[src/rtl/sram_lane_clr.sv]
// Single-clock SRAM: one write port with per-lane enables, one registered read
// port with write-first forwarding. A sequencer fills every word with CLR_VAL after reset or on request.
module sram_lane_clr #(
   parameter int A = 7,
   parameter int W = 16,
   parameter int L = 2,
   parameter logic [W-1:0] CLR_VAL = '0
) (
   input  logic         CLK,
   input  logic         RST,
   input  logic         clear,
   input  logic         write,
   input  logic [A-1:0] wrAddress,
   input  logic [W-1:0] dataInput,
   input  logic [L-1:0] laneEnable,
   input  logic         read,
   input  logic [A-1:0] rdAddress,
   output logic [W-1:0] dataOutput,
   output logic         dataValid,
   output logic         ready
);

   localparam int LW    = W / L;
   localparam int DEPTH = 2 ** A;

   typedef enum logic {S_CLEAR, S_READY} state_t;

   state_t         state_reg, state_next;
   logic [A-1:0]   cnt_reg, cnt_next;
   logic           clearing;
   logic           accept_wr;
   logic           accept_rd;
   logic [W-1:0]   rd_word;

   assign ready     = (state_reg == S_READY);
   // The array is left untouched while RST is held; the fill starts after release.
   assign clearing  = (state_reg == S_CLEAR) && !RST;
   assign accept_wr = ready && !clear && write;
   assign accept_rd = ready && !clear && read;

   always_ff @(posedge CLK or posedge RST) begin
      if (RST) begin
         state_reg <= S_CLEAR;
         cnt_reg   <= '0;
      end else begin
         state_reg <= state_next;
         cnt_reg   <= cnt_next;
      end
   end

   always_comb begin
      state_next = state_reg;
      cnt_next   = cnt_reg;
      case (state_reg)
         S_CLEAR: begin
            if (cnt_reg == {A{1'b1}}) begin
               state_next = S_READY;
               cnt_next   = '0;
            end else begin
               cnt_next = cnt_reg + 1'b1;
            end
         end
         S_READY: begin
            if (clear) begin
               state_next = S_CLEAR;
               cnt_next   = '0;
            end
         end
         default: begin
            state_next = S_CLEAR;
            cnt_next   = '0;
         end
      endcase
   end

   // One storage array per lane so each lane has its own write enable.
   genvar gi;
   generate
      for (gi = 0; gi < L; gi++) begin : g_lane
         logic [LW-1:0] mem [DEPTH];
         logic          lane_we;
         logic [A-1:0]  lane_addr;
         logic [LW-1:0] lane_wdata;
         logic          lane_fwd;

         assign lane_we    = clearing || (accept_wr && laneEnable[gi]);
         assign lane_addr  = clearing ? cnt_reg : wrAddress;
         assign lane_wdata = clearing ? CLR_VAL[gi*LW +: LW] : dataInput[gi*LW +: LW];
         assign lane_fwd   = accept_wr && laneEnable[gi] && (wrAddress == rdAddress);

         always_ff @(posedge CLK) begin
            if (lane_we) begin
               mem[lane_addr] <= lane_wdata;
            end
         end

         assign rd_word[gi*LW +: LW] = lane_fwd ? dataInput[gi*LW +: LW] : mem[rdAddress];
      end
   endgenerate

   always_ff @(posedge CLK or posedge RST) begin
      if (RST) begin
         dataOutput <= '0;
         dataValid  <= 1'b0;
      end else begin
         dataValid <= accept_rd;
         if (accept_rd) begin
            dataOutput <= rd_word;
         end
      end
   end

endmodule

[config.mk]
export PLATFORM = ihp-sg13g2
export DESIGN_NAME = sram_lane_clr
export DESIGN_NICKNAME = d
export VERILOG_FILES = /design/src/rtl/sram_lane_clr.sv
export SDC_FILE = /design/constraint.sdc
export NUM_CORES = 2
export LEC_CHECK = 0
export ABC_AREA = 1
export BUFFER_PORTS_ARGS = -buffer_cell sg13g2_buf_2
export CAP_MARGIN = 15
export CORE_MARGIN = 24
export CORE_UTILIZATION = 47
export CTS_CLUSTER_DIAMETER = 80
export CTS_CLUSTER_SIZE = 8
export DETAILED_ROUTE_END_ITERATION = 10
export MAX_ROUTING_LAYER = Metal4
export PLACE_DENSITY = 0.75
export REMOVE_ABC_BUFFERS = 1
export SYNTH_ARGS = -nofsm -noshare
export SYNTH_HDL_FRONTEND = slang
export SYNTH_SLANG_ARGS = --single-unit
[constraint.sdc]
create_clock -name CLK -period 3.9 [get_ports CLK]
set_input_delay 0.585 -clock CLK [delete_from_list [all_inputs] [get_ports CLK]]
set_output_delay 0.585 -clock CLK [all_outputs]
set_load 0.005 [all_outputs]
Word-level counts from Yosys, hierarchy flattened:

Memory sizes are Yosys's and may differ from the RTL's. A register that Yosys moved wholly into a read port is not among the register bits.
Cells that the tools add are included.

* add/sub/neg operators: 1
* eq/ne operators: 2
* mux-type cells: 13
* bitwise operators: 1
* reductions and logical operators: 10

Operators with widths (number)
* $mux W7: 3
* $mux W8: 2
* $pmux W7 S2: 1
* $add A7 B1 Y7 const B: 1
* $eq A7 B7 Y1 const B: 1
* $logic_and A1 B1 Y1: 6
* $mux W1: 6
* $logic_not A1 Y1: 2
* $logic_or A1 B1 Y1: 2
* $ne A2 B2 Y1 const B: 1
* $pmux W1 S2: 1
* $not A1 Y1: 1

* register bits: 9
* RAM bits: 2048
* output and inout port bits: 18
* word-level logic and storage cells: 32
* memories kept: 2

Memories
* g_lane[0].mem: words 128, bits a word 8, read ports 1, clocked after Yosys merged registers in 1, wr ports 1, line 80 `logic [LW-1:0] mem [DEPTH];`
* g_lane[1].mem: words 128, bits a word 8, read ports 1, clocked after Yosys merged registers in 1, wr ports 1, line 80

Longest topological paths before layout:

* depth after elaboration: 7
* gate-level depth with buffers: 17

Worst setup path before layout:

No wires, ideal clock.

* kind: input -> register
* start point: input port RST
* end point: memory g_lane[1].mem[64][1] (netlist name)
* library setup time: 0.128 ns
* arrival: 1.642 ns
* required time: 3.772 ns
* setup slack: 2.130 ns
* stages on the path: 13
* cells stage by stage: nor2_2 > buf_8 > buf_16 > o21ai_1 > buf_8 > nand2_2 > nor2_2 > buf_8 > buf_16 > nand3_1 > buf_4 > buf_16 > o21ai_1

* word-level cells in the longest chain between the ends: 5

Ends and longest elaborated chain
* start: declaration: line 10 `input logic RST,`
* $logic_not A1 Y1 (no line) (*)
* $logic_and A1 B1 Y1 (*): line 37 `assign clearing = (state_reg == S_CLEAR) && !RST;`
* $logic_or A1 B1 Y1: line 86 `assign lane_we = clearing || (accept_wr && laneEnable[gi]);`
* $mux W1: line 92 `if (lane_we) begin`
* $mux W1 (not written as such): line 93 `mem[lane_addr] <= lane_wdata;`
* end: declaration: line 80

Mark *: on every way between the ends. The rest lies on a longest branch, timed or not.

Worst setup path in the final report:

* start point: register state_reg (netlist: ready)
* end point: memory g_lane[1].mem[124][4] (netlist name)

* word-level cells in the longest chain between the ends: 6

Ends and longest elaborated chain
* start: declaration: line 28 `state_t state_reg, state_next;`
* start signal: assignment: line 46 `state_reg <= state_next;`
* $logic_and A1 B1 Y1 (2 in series): line 38 `assign accept_wr = ready && !clear && write;`
* $logic_and A1 B1 Y1
* $logic_or A1 B1 Y1: line 86
* $mux W1: line 92
* $mux W1 (not written as such): line 93

Several ways; a longest one is shown, not always the timed one.

==> key figures <==
Placed design
  – Post-DP Area: 204400 µm²
  – RD Place Congestion: 0.5971
  – Final HPWL DP: 322100 µm
  – Pre-CTS setup slack: 0.7098 ns
  – PortBufs: 54

Global routing
  – Grt peak-use layer: Metal2
  – Vias in the first global route: 88280
  – Overflow after GRT: 0
  – Metal4 usage: 1.005%
  – GRT Resource Usage Total: 14.79%
  – Initial antenna violation count: 3
  – GR Util Metal2: 26.13%
  – Global-route wire length before repair: 636500 µm
  – GR Util Metal3: 16.77%
  – Largest net degree at the start of global routing: 17

Layout
  – Fillers: 23860
  – Layout Cell Area excl Fill: 220900 µm²
  – Antenna Diode Count: 0
  – Nets: 15150
  – P&R area growth vs syn: 10.12%
  – Share of cells above drive strength 1: 5.895%
  – Max reg flops: 2048

Run status
  – Status: finished, violations left
  – Failing checks: fanout limit

Setup path
  – Crit path top cell by count: buf_1
  – Worst-path cell chain: nor2_2 -> buf_1 -> nor2_1 -> a21o_1 -> inv_4 -> nand2_1 -> nor2_1 -> buf_1 -> nand3_1 -> buf_1 -> buf_1 -> nand2_1 -> o21ai_1
  – Crit path DAT: 3.18 ns
  – WP data required: 4.23 ns
  – Crit-path leading delay family: simple AND/OR/NAND/NOR gates
  – Worst R2R Start: ready
  – Buf/Inv on CP: 5
  – Peak fanout along the critical path: 7
  – Origin of the worst setup path: ready
  – Crit path max-delay cell type: nor2_1
  – Worst Setup Path Type: reg2reg
  – Slowest Stage Delay on Critical Path: 0.49 ns
  – Critical Path Source Type: flip-flop
  – Crit path capture type: flip-flop

STA
  – Clk_skew: 0.01485 ns
  – Post-layout minimum cycle time: 2.853 ns
  – RSZ-0062 raised after global routing: false
  – Final worst slack: 1.047 ns
  – # setup viols final: 0
  – Final Hold Vio Count: 0
  – Slew HR: 74.84%
  – Period utilisation layout: 73.16%
  – Slew of the pin with the lowest slew margin: 0.6309 ns
  – Pins Over Slew Limit: 0
  – Max-fanout violation count: 1
  – F_max: 350.5 MHz

Die
  – Starting density of the core: 47.24%
  – # Taps: 0
  – Die area: 491900 µm²
  – IO Pins: 55
  – Core Rows: 172
  – Core area: 424700 µm²
  – Die height: 701.3 µm
  – Die W: 701.3 µm

Logic synthesis
  – Synth cell types: 27
  – Top cells by area, synth: dfrbpq_1, o21ai_1, nand2_1
  – Seq/Total Area, Yosys: 50.62%
  – Most numerous cell in the Yosys netlist: nand2_1
  – Most area-hungry cell type in the Yosys netlist: dfrbpq_1
  – Synth Instances: 12300
  – Yosys warning count: 1
  – #FFs+latches synth: 2073
  – Syn Std Cell Area: 200600 µm²
  – Yosys top cell area share: 50.62%
  – Post-Syn Area per Cell: 16.31 µm²
  – Commonest cells post-synth: nand2_1, o21ai_1, dfrbpq_1
  – Ys flop type: dfrbpq_1

Clock tree
  – CTS Hold Bufs: 0
  – Root Driver: buf_16
  – Clock Latency Late Sink: 0.45 ns
  – Clock H-tree levels: 6
  – Max Root-Sink Buffers: 4
  – Clock transition at path regs: 0.02 ns
  – CTS sink count: 2073
  – Postcts setup bufs: 0
  – CTS Buf Count: 343
  – CTS resizes: 0
  – CTS tree: built

Route
  – DR iter-0 viols: 6178
  – Final Routed Wirelength: 426400 µm
  – WL per Instance: 28.18 µm
  – DR vias/cell: 5.998
  – Wl on Metal2: 213200 µm
  – Post-route DRC: 0
  – First-pass DRT Iterations: 7
  – Metal4 WL: 30910 µm
  – Final antenna-violating net count: 0
  – Metal3 WL: 182300 µm
  – Vias: 90760

Pwr
  – Internal power: 0.04979 W
  – Pwr Density: 280.1 nW/µm²
  – Combinational power share: 10.3%
  – P_sw: 0.01208 W
  – Peak supply drop: 12630 µV
  – Sequential share of power: 56.9%
  – Net Sw Frac: 19.52%
  – P_leak: 13850 nW
  – Clk pwr share: 32.8%

Run
  – Max Cap Violations: 0

Worst hold path
  – Hold WC Path Type: reg2reg
  – Hold_sp: g_lane[0].mem[72][2]
-- metrics by stage --
stage / util, % / total power [W] / std cells / setup TNS (ns) / hold slack [ns]
6_report: 52.02 / 0.06188 / 15130 / 0 / 0.2827
5_1_grt: 52.02 / 0.06361 / 15130 / 0 / 0.2650
4_1_cts: 52.02 / 0.06173 / 15130 / 0 / 0.2760
3_5_place_dp: 48.13 / 0.04162 / 14760 / 0 / 0.2775
3_3_place_gp: 48.13 / 0.04136 / 14760 / 0 / 0.2746
2_1_floorplan: - / 0.03930 / 13020 / -59.17 / 0.2657
-- layout by cell type, fill, tap and decap left out, types with 26 or more instances in the layout --
cell type	count
buf_1	1586
dfrbpq_1	2073
nor3_1	26
tiehi	2048
o21ai_1	2404
nand2b_1	608
nand2_1	2645
buf_16	362
buf_2	136
nand2_2	325
nand3_1	1612
inv_1	515
nand3b_1	82
nor2_1	138
a21oi_1	483
-- logic make-up (layout without fill, tap and decap cells) --
kind of cell	count (synthesis)	after routing	synth area share (%)
AOI/OAI and AO/OA	2894	2894	13.10
other	1	2048	0.003617
DFF	2073	2073	50.62
and+or+nand+nor	5465	5465	22.66
buffers and inverters	1858	2645	13.57
xor gates and xnor gates	7	7	0.05064
-- metal layers --
metal,share of wire [%],vias up
Metal5,0,-
Metal4,7.2,0
Metal1,-,45730
Metal3,43,3288
Metal2,50,41740
-- area by class of cell --
type	instances	area, µm²	area share (%)
inverters	528	2947	1.334
clock inverters	5	45.36	0.02053
multi-input cells	8366	71840	32.52
repair buffers	1749	13240	5.991
tie cells	2048	14860	6.728
clock buffers	363	16440	7.443
flip-flops and latches	2073	101600	45.97
-- final timing paths --
check | to | slack (ns) | cells past startpoint
max reg2reg | g_lane[1].mem[124][4] | 1.05 | 13
min reg2reg | g_lane[0].mem[72][2] | 0.28 | 2
min | g_lane[0].mem[72][2] | 0.28 | 2
max | g_lane[1].mem[124][4] | 1.05 | 13
min in group asynchronous | dataOutput[9] | 0.73 | 2
max in group asynchronous | dataOutput[4] | 2.82 | 3
-- worst register-to-register path, stage delays in order (launching register included) --
cell	delay (ns)
dfrbpq_1	0.25
nor2_2	0.23
buf_1	0.20
nor2_1	0.06
a21o_1	0.18
inv_4	0.04
nand2_1	0.06
nor2_1	0.49
buf_1	0.38
nand3_1	0.38
buf_1	0.20
buf_1	0.16
nand2_1	0.06
o21ai_1	0.05
-- power groups by stage --
stage	clock network, W	logic, W	registers (W)
6_report	0.0203	0.00639	0.0352
3_3_place_gp	0	0.00602	0.0353
3_5_place_dp	0	0.00621	0.0354
5_1_grt	0.0210	0.00714	0.0354
4_1_cts	0.0203	0.00628	0.0352
2_1_floorplan	0	0.00429	0.0350
No activity file was read; power rests on OpenSTA's default activity.
